<file path="src/rtl/mem_lsu_stage.sv">
// MEM-stage load/store unit: turns one load/store request into a held, lane-aligned
// data-memory transaction and returns an extracted, extended load result to WB.
module mem_lsu_stage #(
  parameter  int DATA_W = 32,
  parameter  int ADDR_W = 32,
  localparam int LANES  = DATA_W / 8,
  localparam int OFF_W  = $clog2(LANES)
) (
  input  logic              clk,
  input  logic              rst,
  input  logic              req_valid_i,
  input  logic              req_load_i,
  input  logic              req_store_i,
  input  logic [2:0]        req_funct3_i,
  input  logic [ADDR_W-1:0] req_addr_i,
  input  logic [DATA_W-1:0] req_wdata_i,
  input  logic [4:0]        req_rd_i,
  output logic              stall_o,
  output logic              dmem_read_o,
  output logic              dmem_write_o,
  output logic [ADDR_W-1:0] dmem_addr_o,
  output logic [DATA_W-1:0] dmem_wdata_o,
  output logic [LANES-1:0]  dmem_byte_en_o,
  input  logic [DATA_W-1:0] dmem_rdata_i,
  input  logic              dmem_resp_i,
  output logic              load_valid_o,
  output logic [DATA_W-1:0] load_data_o,
  output logic [4:0]        load_rd_o,
  output logic              fault_o
);

  typedef enum logic [1:0] {S_IDLE, S_BUSY, S_DONE} state_t;

  state_t            r_state, w_state_nxt;
  logic [OFF_W-1:0]  r_offset;
  logic [2:0]        r_f3;
  logic [4:0]        r_rd;

  logic              w_accept, w_illegal, w_misaligned, w_legal;
  logic [OFF_W-1:0]  w_offset;
  logic [LANES-1:0]  w_size_mask;
  logic [DATA_W-1:0] w_shifted, w_load_ext;
  logic              w_sign;

  assign w_offset = req_addr_i[OFF_W-1:0];
  assign w_accept = (r_state != S_BUSY) & req_valid_i & (req_load_i | req_store_i);

  // 011/110 are the 64-bit-only LD/LWU encodings
  assign w_illegal = ((DATA_W == 32) && (req_funct3_i == 3'b011 || req_funct3_i == 3'b110))
                   || (req_funct3_i == 3'b111)
                   || (req_store_i && req_funct3_i[2]);

  always_comb begin
    w_misaligned = 1'b0;
    w_size_mask  = LANES'(8'h01);
    case (req_funct3_i[1:0])
      2'b00: w_size_mask = LANES'(8'h01);
      2'b01: begin w_size_mask = LANES'(8'h03); w_misaligned = req_addr_i[0]; end
      2'b10: begin w_size_mask = LANES'(8'h0F); w_misaligned = |req_addr_i[1:0]; end
      default: begin w_size_mask = LANES'(8'hFF); w_misaligned = |req_addr_i[2:0]; end
    endcase
  end

  assign w_legal = ~w_illegal & ~w_misaligned;
  assign stall_o = (w_accept & w_legal) | ((r_state == S_BUSY) & ~dmem_resp_i);

  assign w_shifted = dmem_rdata_i >> {r_offset, 3'b000};

  always_comb begin
    case (r_f3[1:0])
      2'b00:   w_sign = w_shifted[7];
      2'b01:   w_sign = w_shifted[15];
      2'b10:   w_sign = w_shifted[31];
      default: w_sign = w_shifted[DATA_W-1];
    endcase
    w_sign     = w_sign & ~r_f3[2];
    w_load_ext = w_shifted;
    for (int i = 0; i < DATA_W; i++) begin
      if (i >= (8 << r_f3[1:0])) w_load_ext[i] = w_sign;
    end
  end

  always_comb begin
    w_state_nxt = r_state;
    case (r_state)
      S_BUSY:  w_state_nxt = dmem_resp_i ? S_DONE : S_BUSY;
      default: w_state_nxt = (w_accept && w_legal) ? S_BUSY : S_IDLE;
    endcase
  end

  always_ff @(posedge clk) begin
    if (rst) r_state <= S_IDLE;
    else     r_state <= w_state_nxt;
  end

  always_ff @(posedge clk) begin
    if (rst) begin
      dmem_read_o    <= 1'b0;
      dmem_write_o   <= 1'b0;
      dmem_addr_o    <= '0;
      dmem_wdata_o   <= '0;
      dmem_byte_en_o <= '0;
      load_valid_o   <= 1'b0;
      load_data_o    <= '0;
      load_rd_o      <= '0;
      fault_o        <= 1'b0;
      r_offset       <= '0;
      r_f3           <= '0;
      r_rd           <= '0;
    end else begin
      load_valid_o <= 1'b0;
      fault_o      <= 1'b0;
      if (r_state == S_BUSY) begin
        if (dmem_resp_i) begin
          dmem_read_o  <= 1'b0;
          dmem_write_o <= 1'b0;
          if (dmem_read_o) begin
            load_valid_o <= 1'b1;
            load_data_o  <= w_load_ext;
            load_rd_o    <= r_rd;
          end
        end
      end else if (w_accept) begin
        if (w_legal) begin
          dmem_read_o    <= req_load_i;
          dmem_write_o   <= req_store_i;
          dmem_addr_o    <= {req_addr_i[ADDR_W-1:OFF_W], OFF_W'(0)};
          dmem_wdata_o   <= req_wdata_i << {w_offset, 3'b000};
          dmem_byte_en_o <= w_size_mask << w_offset;
          r_offset       <= w_offset;
          r_f3           <= req_funct3_i;
          r_rd           <= req_rd_i;
        end else begin
          fault_o <= 1'b1;
        end
      end
    end
  end

endmodule

</file>
<file path="config.mk">
export PLATFORM = asap7
export DESIGN_NAME = mem_lsu_stage
export DESIGN_NICKNAME = d
export VERILOG_FILES = /design/src/rtl/mem_lsu_stage.sv
export SDC_FILE = /design/constraint.sdc
export NUM_CORES = 1
export LEC_CHECK = 0
export BUFFER_PORTS_ARGS = -buffer_cell BUFx2_ASAP7_75t_R
export CAP_MARGIN = 15
export CORE_MARGIN = 0.75
export CORE_UTILIZATION = 50
export CORNER = TC
export CTS_CLUSTER_DIAMETER = 25
export DETAILED_ROUTE_END_ITERATION = 8
export GPL_TIMING_DRIVEN = 0
export PLACE_DENSITY = 0.81
export SETUP_SLACK_MARGIN = 5.0
export SYNTH_ARGS = -nofsm -noshare
export SYNTH_HDL_FRONTEND = slang
export SYNTH_SLANG_ARGS = --single-unit
export TNS_END_PERCENT = 5
</file>
<file path="constraint.sdc">
# times in ps, capacitances in fF
create_clock -name clk -period 270 [get_ports clk]
set_input_delay 13.5 -clock clk [delete_from_list [all_inputs] [get_ports clk]]
set_output_delay 13.5 -clock clk [all_outputs]
set_load 10 [all_outputs]
</file>
# Yosys cells after proc, flatten, opt, wreduce, memory -nomap -nowiden
# Cells that the tools add are included.
# W data, S select, Z words.
[totals]
ff_bits = 119
input_bits = 110
output_inout_bits = 110
elab_cells = 135
[classes]
n_lt_le_gt_ge = 32
eq_ne = 9
shift = 4
n_mux = 47
bitwise_logic = 14
reduce_logical = 16
[op_table]
columns = ["cell", "n"]
rows = [
  ["$ge A6 B32 Y1 const A", 16],
  ["$ge A5 B32 Y1 const A", 8],
  ["$ge A4 B32 Y1 const A", 4],
  ["$ge A3 B32 Y1 const A", 2],
  ["$mux W1", 42],
  ["$ge A1 B32 Y1 const A", 1],
  ["$ge A2 B32 Y1 const A", 1],
  ["$shl A32 B5 Y32", 1],
  ["$shl A4 B2 Y32 const A", 1],
  ["$shr A32 B5 Y32", 1],
  ["$reduce_and A3 Y1", 3],
  ["$reduce_or A3 Y1", 3],
  ["$pmux W4 S2", 1],
  ["$and A1 B1 Y1", 6],
  ["$eq A2 B1 Y1 const B", 3],
  ["$eq A3 B3 Y1 const B", 2],
  ["$not A1 Y1", 6],
  ["$logic_not A2 Y1", 2],
  ["$mux W2", 2],
  ["$reduce_bool A2 Y1", 2],
  ["$shl A4 B2 Y4", 1],
  ["$eq A3 B2 Y1 const B", 1],
  ["$logic_or A1 B1 Y1", 3],
  ["$pmux W1 S3", 1],
  ["other kinds (7)", 9],
]

# Logic depth before layout (Yosys ltp)
# Gate-level depths: netlist of the first run.
[logic_depth]
word_depth = 9
depth_mapped = 8

# Worst setup path after synthesis of the first run
# No wires, ideal clock.
[synth_timing]
path_kind = "flip-flop to flip-flop"
from = "register dmem_read_o"
to = "register load_data_o[24]"
setup_ps = 17.4
t_arrival_ps = 255.7
setup_slack_ps = -3.1
stages_incl_launch_ff = 7
path_buffers = 2
period_less_slack_ps = 273.1
cell_sequence = "DFFHQNx1 -> INVx1 -> AND4x1 -> BUFx2 -> BUFx2 -> OA21x2 -> OA21x2"
[synth_between]
elab_chain_cells = 1
[synth_rtl]
columns = ["element", "line_no", "source"]
rows = [
  ["start: declaration", "19", "output logic dmem_read_o,"],
  ["start signal: assignment", "125", "dmem_read_o <= req_load_i;"],
  ["$reduce_and A3 Y1 (no line)", "-", ""],
  ["end signal: assignment", "119", "load_data_o <= w_load_ext;"],
  ["end: declaration", "27", "output logic [DATA_W-1:0] load_data_o,"],
]
# No other way between the ends.
# A chain may end at the register's enable or synchronous reset.

# Final worst setup path of the first run
[layout_timing]
from = "register r_state[1]"
to = "output stall_o"
[layout_between]
elab_chain_cells = 5
[layout_rtl]
columns = ["element", "line_no", "source"]
rows = [
  ["start: declaration", "34", "state_t r_state, w_state_nxt;"],
  ["start signal: assignment", "93", "else r_state <= w_state_nxt;"],
  ["$ne A2 B1 Y1", "46", "assign w_accept = (r_state != S_BUSY) & req_valid_i & (req_load_i | req_store_i);"],
  ["$and A1 B1 Y1 (2 in series)", "46", ""],
  ["$and A1 B1 Y1", "65", "assign stall_o = (w_accept & w_legal) | ((r_state == S_BUSY) & ~dmem_resp_i);"],
  ["$or A1 B1 Y1 (*)", "65", ""],
  ["end: declaration", "18", "output logic stall_o,"],
]
# Mark *: on every way between the ends. The rest lies on a longest branch, timed or not.

==> results.py, run 1 <==
metrics = {
    "run_status": {
        "outcome": "complete, but fails checks",
        "violations": "negative setup slack",
    },
    "floorplan": {
        "start_util": 0.509,
        "chipWidth_um": 14.9,
        "std_cell_rows": 49,
        "dieArea_um2": 223,
        "core_area_um2": 177,
        "io_pins": 220,
        "die_y_um": 14.9,
    },
    "setup_path": {
        "worst_path_max_delay_cell": "DFFHQNx1",
        "r2r_cells": 9,
        "crit_type": "register to output pin",
        "cp_max_fo": 3,
        "crit_path_frequent_cell": "BUFx6f",
        "start_kind": "register",
        "r2r_slack_ps": -20,
        "crit_required_ps": 257,
        "cp_slowest_stage_delay_ps": 59,
        "endpoint_kind": "output pin",
        "rr_endpoint": "r_offset[0]$_SDFFE_PP0P_",
        "r2r-start": "r_state[1]$_SDFF_PP0_",
        "crit_end": "stall_o",
        "crit_chain": "INVx1 > OA211x2 > BUFx6f > AO32x1 > BUFx6f",
        "arrival_ps": 277,
        "worstSetupStartpoint": "r_state[1]$_SDFF_PP0_",
    },
    "place": {
        "portBuffers": 217,
        "post-dp-hpwl_um": 1760,
        "routabilityCongestion": 0.597,
        "dpl-instance-area_um2": 109,
    },
    "synth": {
        "netlist_top_cells_count": "INVx1, DFFHQNx1, AO21x1",
        "avgSynthCellArea_um2": 0.122,
        "synthCells": 738,
        "yosys-top-cells-area": "DFFHQNx1, AO21x1, OA211x2, INVx1, OA21x2",
        "syn_area_um2": 90.1,
        "yosysMostFrequentCell": "INVx1",
        "synthDistinctLibCells": 28,
        "synth_top_area_frac": 0.385,
        "ys_ff_latch": 119,
        "synth_flop_cell": "DFFHQNx1",
        "ys_seq_area_frac": 0.385,
        "async_flop_share": 0,
        "synth_top_cell_by_area": "DFFHQNx1",
        "ys_warn_count": 1,
    },
    "cells_and_area": {
        "finalInstanceArea_um2": 132,
        "nets": 1304,
        "area_growth_syn_to_layout_pct": 45.9,
        "drive_gt1_frac": 0.589,
        "num_antenna_cells": 0,
    },
    "clocking": {
        "clock_latency_ps": 86,
        "h-tree-depth": 4,
        "cts.clk_slew.worst_paths_ps": 16,
        "cts.sinks": 119,
        "cts_tree": "built",
        "numCtsBuffers": 17,
        "cts.path.max_buffers": 2,
        "cts_root_buf": "BUFx4",
    },
    "sta": {
        "worstMarginPinSlew_ps": 72.0,
        "fin_skew_ps": 8.73,
        "hold_viol": 0,
        "fmax_mhz": 3440,
        "setup_viol": 75,
        "period_share": 1.08,
        "drv_slew": 0,
        "min_period_ps": 290,
        "worst_slack_ps": -20.5,
        "rsz0062_at_grt": "true",
        "fin_tns_setup_ps": -897,
        "slew_headroom": 0.775,
    },
    "route": {
        "via_count": 8968,
        "ant_nets": 0,
        "drt-wirelength-per-cell_um": 2.11,
        "dr.pass1.iters": 4,
        "drt-initial-drc-count": 212,
        "route.detailed.drc": 0,
        "wl_um": 2750,
        "routed_via_density": 6.88,
    },
    "power_and_ir_drop": {
        "p_clk_frac": 0.421,
        "power.density_mw_per_mm2": 12100,
        "power_frac_seq": 0.354,
        "ir_worst_vdd_uv": 4440,
        "power.switching_uw": 424,
        "p_comb_frac": 0.225,
        "p_leak_nw": 130,
        "switching_share": 0.267,
        "total_power_mw": 1.59,
        "intPower_mw": 1.16,
    },
    "global_route": {
        "overflow": 0,
        "grt_max_degree": 17,
        "grt_pass1_vias": 8551,
        "grtUsageTotal": 0.148,
        "grt_pass1_wl_um": 4180,
    },
    "job": {
        "max_cap_viol_count": 0,
    },
    "min_path": {
        "hold_path.class": "input port to register",
    },
}
## registers in the layout, indices dropped and copies added (netlist names)
name,flops
r_rd,5
load_rd_o,5
dmem_byte_en_o,4
load_valid_o,1
r_state,2
load_data_o,32
dmem_write_o,1
dmem_wdata_o,32
dmem_addr_o,30
r_offset,2
dmem_read_o,1
fault_o,1
r_f3,3
## worst min-delay path by stage
stage | from | to | slack, ps | cells past startpoint
floorplan | dmem_rdata_i[20] | load_data_o[12]$_SDFFE_PP0P_ | 22 | 2
global placement | req_load_i | dmem_read_o$_SDFFE_PP0P_ | 43 | 3
CTS | req_wdata_i[4] | dmem_wdata_o[4]$_SDFFE_PP0P_ | 0.4 | 6
global route | req_rd_i[0] | r_rd[0]$_SDFFE_PP0P_ | 0.3 | 4
finish | req_wdata_i[2] | dmem_wdata_o[2]$_SDFFE_PP0P_ | 0.3 | 6
detailed placement | req_load_i | dmem_read_o$_SDFFE_PP0P_ | 44 | 3
## power by group through the flow
| stage | sequential [mW] | combinational (mW) | clock [mW] |
|---|---|---|---|
| after floorplan | 0.576 | 0.218 | 0 |
| after global placement | 0.577 | 0.289 | 0 |
| after detailed placement | 0.577 | 0.290 | 0 |
| after CTS | 0.562 | 0.342 | 0.666 |
| after global routing | 0.562 | 0.367 | 0.688 |
| final | 0.562 | 0.357 | 0.668 |
## cells in the final DEF (no fill, tap or decap), types with 2 or more instances in the layout
cell type	synthesis	routed
OR2x2	9	9
AO221x1	10	10
OA21x2	48	48
NAND2x1	33	33
AOI21x1	21	21
OR4x1	2	2
TIELOx1	1	2
BUFx12f	1	2
BUFx3	7	8
OR3x1	20	20
BUFx10	0	19
INVx1	139	138
BUFx6f	4	12
NAND2x2	2	2
INVx3	0	2
AND4x1	3	3
AO21x1	104	103
DFFHQNx1	119	119
AND3x1	3	3
AOI221x1	7	7
BUFx24	0	3
NOR2x1	7	7
BUFx2	50	479
AND2x2	43	43
OA211x2	73	73
BUFx4f	2	4
AOI211x1	26	26
## layer usage
metal	part of all wire	up-vias	track usage	routed length, um
M1	-	3390	-	-
M2	0.32	4555	0.303	882
M3	0.50	831	0.309	1370
M4	0.12	190	0.0437	336
M5	0.061	2	0.0627	167
M6	0	0	0	0
M7	0	-	0	0
## critical path, delay by kind of cell (launching register included)
family | cells | cell delay (ps)
AO/OA/AOI/OAI | 2 | 71
buffers and inverters | 3 | 61
flip-flops | 1 | 59
## repair_timing
| action | 4_1_cts | 5_1_grt |
|---|---|---|
| setup buffers | 1 | 2 |
| setup endpoints to repair | 1 | 94 |
| gates cloned | 0 | 1 |
| pin swaps | 1 | 7 |
| hold buffers | 207 | 9 |
| endpoints found under the hold margin | 109 | 7 |
| gates resized for setup | 11 | 11 |
## cell families (layout without fill, tap and decap cells)
| group | Yosys count | count (layout) | synth area share |
|---|---|---|---|
| xor+xnor | 1 | 1 | 0.00178 |
| other cells | 1 | 2 | 0.000485 |
| flops | 119 | 119 | 0.385 |
| buf+inv | 203 | 669 | 0.127 |
| simple gates | 123 | 123 | 0.123 |
| compound gates | 291 | 291 | 0.363 |
## cell type report
class	count	area, um^2
fillers	766	45.7
multi-input cells	415	44.0
flip-flops and latches	119	34.7
repair buffers	437	32.2
inverters	139	6.09
clock buffers	28	5.83
plain buffers	63	5.66
well taps	98	2.86
clock inverters	2	0.146
tie cells	2	0.0875
## stage by stage
stage / setup WS [ps] / hold WS (ps) / util / instances
after floorplan: 18.6 / 22.3 / - / 739
after global placement: 7.19 / 43.0 / 0.614 / 1054
after detailed placement: 6.66 / 43.9 / 0.614 / 1054
after CTS: -22.5 / 0.355 / 0.735 / 1291
after global routing: -27.2 / 0.272 / 0.742 / 1303
final: -20.5 / 0.310 / 0.742 / 1303
Note: power is estimated with default switching activity, not from simulation.
==> run 2, diff against run 1 <==
Settings changed: ABC_AREA set to 1, CTS_BUF_LIST set to BUFx2_ASAP7_75t_R BUFx4_ASAP7_75t_R BUFx8_ASAP7_75t_R.
==> run 2 against run 1 <==
The run still ends with negative setup slack unresolved; utilization fell by 0.48 points; non-clock buffer count is 3 lower; total power decreased by 11%; via count shrank 2.7%; combinational power up 2%; maximum frequency increased by 6.4%; synthesized area increased by 0.45%; synthesized cell count is 2.7% higher; critical path type unchanged; largest power group is now registers.
==> results.py, run 2 <==
metrics = {
    "synth": {
        "netlist_top_cells_count": "OA21x2, INVx1, DFFHQNx1",
        "synthDistinctLibCells": 24,
        "synth_flop_cell": "DFFHQNx1",
        "ys_seq_area_frac": 0.383,
        "yosys-top-cells-area": "DFFHQNx1, OA21x2, AOI21x1, AO21x1, INVx1",
        "syn_area_um2": 90.5,
        "synthCells": 758,
        "ys_ff_latch": 119,
        "synth_top_cell_by_area": "DFFHQNx1",
        "yosysMostFrequentCell": "OA21x2",
        "synth_top_area_frac": 0.383,
        "avgSynthCellArea_um2": 0.119,
        "ys_warn_count": 1,
        "async_flop_share": 0,
    },
    "setup_path": {
        "start_kind": "register",
        "crit_required_ps": 257,
        "rr_endpoint": "load_data_o[15]$_SDFFE_PP0P_",
        "worst_path_max_delay_cell": "DFFHQNx1",
        "arrival_ps": 259,
        "endpoint_kind": "output pin",
        "crit_chain": "INVx2 > NAND2x2 > NAND2x2 > NOR2x2 > BUFx6f > AO21x2 > BUFx6f",
        "r2r_slack_ps": 11,
        "crit_type": "register to output pin",
        "r2r_cells": 8,
        "r2r-start": "r_offset[1]$_SDFFE_PP0P_",
        "cp_max_fo": 2,
        "cp_slowest_stage_delay_ps": 53,
    },
    "sta": {
        "rsz0062_at_grt": "true",
        "period_share": 1.01,
        "worst_slack_ps": -2.96,
        "fin_skew_ps": 4.15,
        "holdWs_ps": 1.51,
        "fmax_mhz": 3660,
        "slew_headroom": 0.694,
        "min_period_ps": 273,
        "drv_slew": 0,
        "setup_viol": 1,
        "worstMarginPinSlew_ps": 98.1,
        "hold_viol": 0,
    },
    "clocking": {
        "cts.sinks": 119,
        "cts_root_buf": "BUFx4",
        "cts.path.max_buffers": 2,
        "numCtsBuffers": 17,
        "cts_tree": "built",
        "cts.clk_slew.worst_paths_ps": 16,
        "h-tree-depth": 4,
        "clock_latency_ps": 78,
    },
    "min_path": {
        "hold_end": "load_data_o[14]$_SDFFE_PP0P_",
        "hold_path.class": "input port to register",
        "min-delay-start": "dmem_rdata_i[22]",
        "hold_path_depth": 5,
    },
    "job": {
        "max_cap_viol_count": 0,
    },
    "floorplan": {
        "io_pins": 220,
        "chipWidth_um": 15.0,
        "start_util": 0.509,
        "die_y_um": 15.0,
        "core_area_um2": 178,
        "std_cell_rows": 49,
        "dieArea_um2": 224,
    },
    "route": {
        "route.detailed.drc": 0,
        "drt-initial-drc-count": 131,
        "via_count": 8726,
        "drt-wirelength-per-cell_um": 2.01,
        "wl_um": 2670,
        "wl_m2_um": 855,
        "wl_m4_um": 366,
        "dr.pass1.iters": 4,
        "routed_via_density": 6.56,
        "m3_length_um": 1340,
        "ant_nets": 0,
    },
    "cells_and_area": {
        "drive_gt1_frac": 0.591,
        "area_growth_syn_to_layout_pct": 44.9,
        "layout_common_cells": "BUFx2, OA21x2, INVx1",
        "nets": 1330,
        "ff_latch_area_um2": 34.7,
        "multi_input_area_um2": 45.4,
        "fin_util": 0.738,
        "mostFrequentLayoutCell": "BUFx2",
        "fill_cells": 820,
        "top_regs": "dmem_wdata_o: 32 flops, load_data_o: 32 flops, dmem_addr_o: 30 flops",
        "num_antenna_cells": 0,
    },
    "run_status": {
        "violations": "negative setup slack",
        "outcome": "complete, but fails checks",
    },
    "power_and_ir_drop": {
        "p_leak_nw": 133,
        "power.density_mw_per_mm2": 10800,
        "ir_worst_vdd_uv": 4810,
        "total_power_mw": 1.41,
    },
    "place": {
        "routabilityCongestion": 0.591,
        "portBuffers": 216,
        "post-dp-hpwl_um": 1740,
    },
    "global_route": {
        "overflow": 0,
        "grtUsageTotal": 0.145,
        "grt_max_degree": 17,
        "grt_pass1_vias": 8495,
        "grt_pass1_wl_um": 4120,
    },
}
## run 2: cell types whose count changed after synthesis, sizes merged, moves of 22 or more
cell	before	now
AND2	43	21
AO21	104	76
AOI21	21	69
NOR2	7	37
OA21	48	152
OA211	73	0
## run 2: power breakdown
part	switching [mW]	internal, mW
clock network	0.206	0.280
logic	0.201	0.163
registers	0.00969	0.552
## run 2: worst max-delay path: cells and delay by family, from the launching register on
kind,cells,cell delay [ps]
buffers and inverters,3,57
DFF,1,53
and+or+nand+nor,3,42
AOI/OAI and AO/OA,1,27
## run 2: how the worst max path moves through the flow
stage | cells past startpoint | startpoint | end
3_3_place_gp | 7 | r_f3[1]$_SDFFE_PP0P_ | load_data_o[19]$_SDFFE_PP0P_
2_1_floorplan | 7 | r_f3[1]$_SDFFE_PP0P_ | load_data_o[17]$_SDFFE_PP0P_
5_1_grt | 7 | r_state[0]$_SDFF_PP0_ | stall_o
6_report | 7 | r_state[0]$_SDFF_PP0_ | stall_o
3_5_place_dp | 7 | r_f3[1]$_SDFFE_PP0P_ | load_data_o[31]$_SDFFE_PP0P_
4_1_cts | 7 | r_state[0]$_SDFF_PP0_ | stall_o
## run 2: per-stage QoR
stage                     TNS [ps]  setup WS, ps  area, um^2  instances
final                        -2.96         -2.96         131       1330
after global routing         -13.2         -13.2         131       1330
after CTS                    -10.0         -10.0         130       1320
after detailed placement      -245         -14.8         109       1073
after global placement        -188         -12.5         109       1073
after floorplan                  0          6.10        90.6        759
## run 2: final cells by class
| type | count | area share |
|---|---|---|
| tie | 2 | 0.000667 |
| multi-input combinational | 447 | 0.346 |
| buffer | 54 | 0.0376 |
| timing repair buffer | 443 | 0.249 |
| tap | 98 | 0.0218 |
| clock inverter | 8 | 0.00422 |
| inverter | 136 | 0.0467 |
| clock buffer | 23 | 0.0293 |
| sequential | 119 | 0.265 |
## run 2: cell families (layout without fill, tap and decap cells)
logic type / after synthesis / in the layout / share of synthesized area
AO/OA/AOI/OAI: 325 / 325 / 0.376
other: 1 / 2 / 0.000483
buffers and inverters: 191 / 664 / 0.119
flip-flops: 119 / 119 / 0.383
AND/OR/NAND/NOR: 122 / 122 / 0.121
## run 2: timing repair
item,in CTS,in global routing
resized for setup,12,14
endpoints found under the setup margin,27,68
pin swaps,8,6
setup buffers,2,7
hold buffers,214,3
hold endpoints to repair,106,4
gates cloned,0,1
## run 2: routing by layer
metal / share of wire / global-route usage
M2: 0.32 / 0.292
M3: 0.50 / 0.308
M4: 0.14 / 0.0595
M5: 0.040 / 0.0419
M6: 0 / 0
M7: 0 / 0
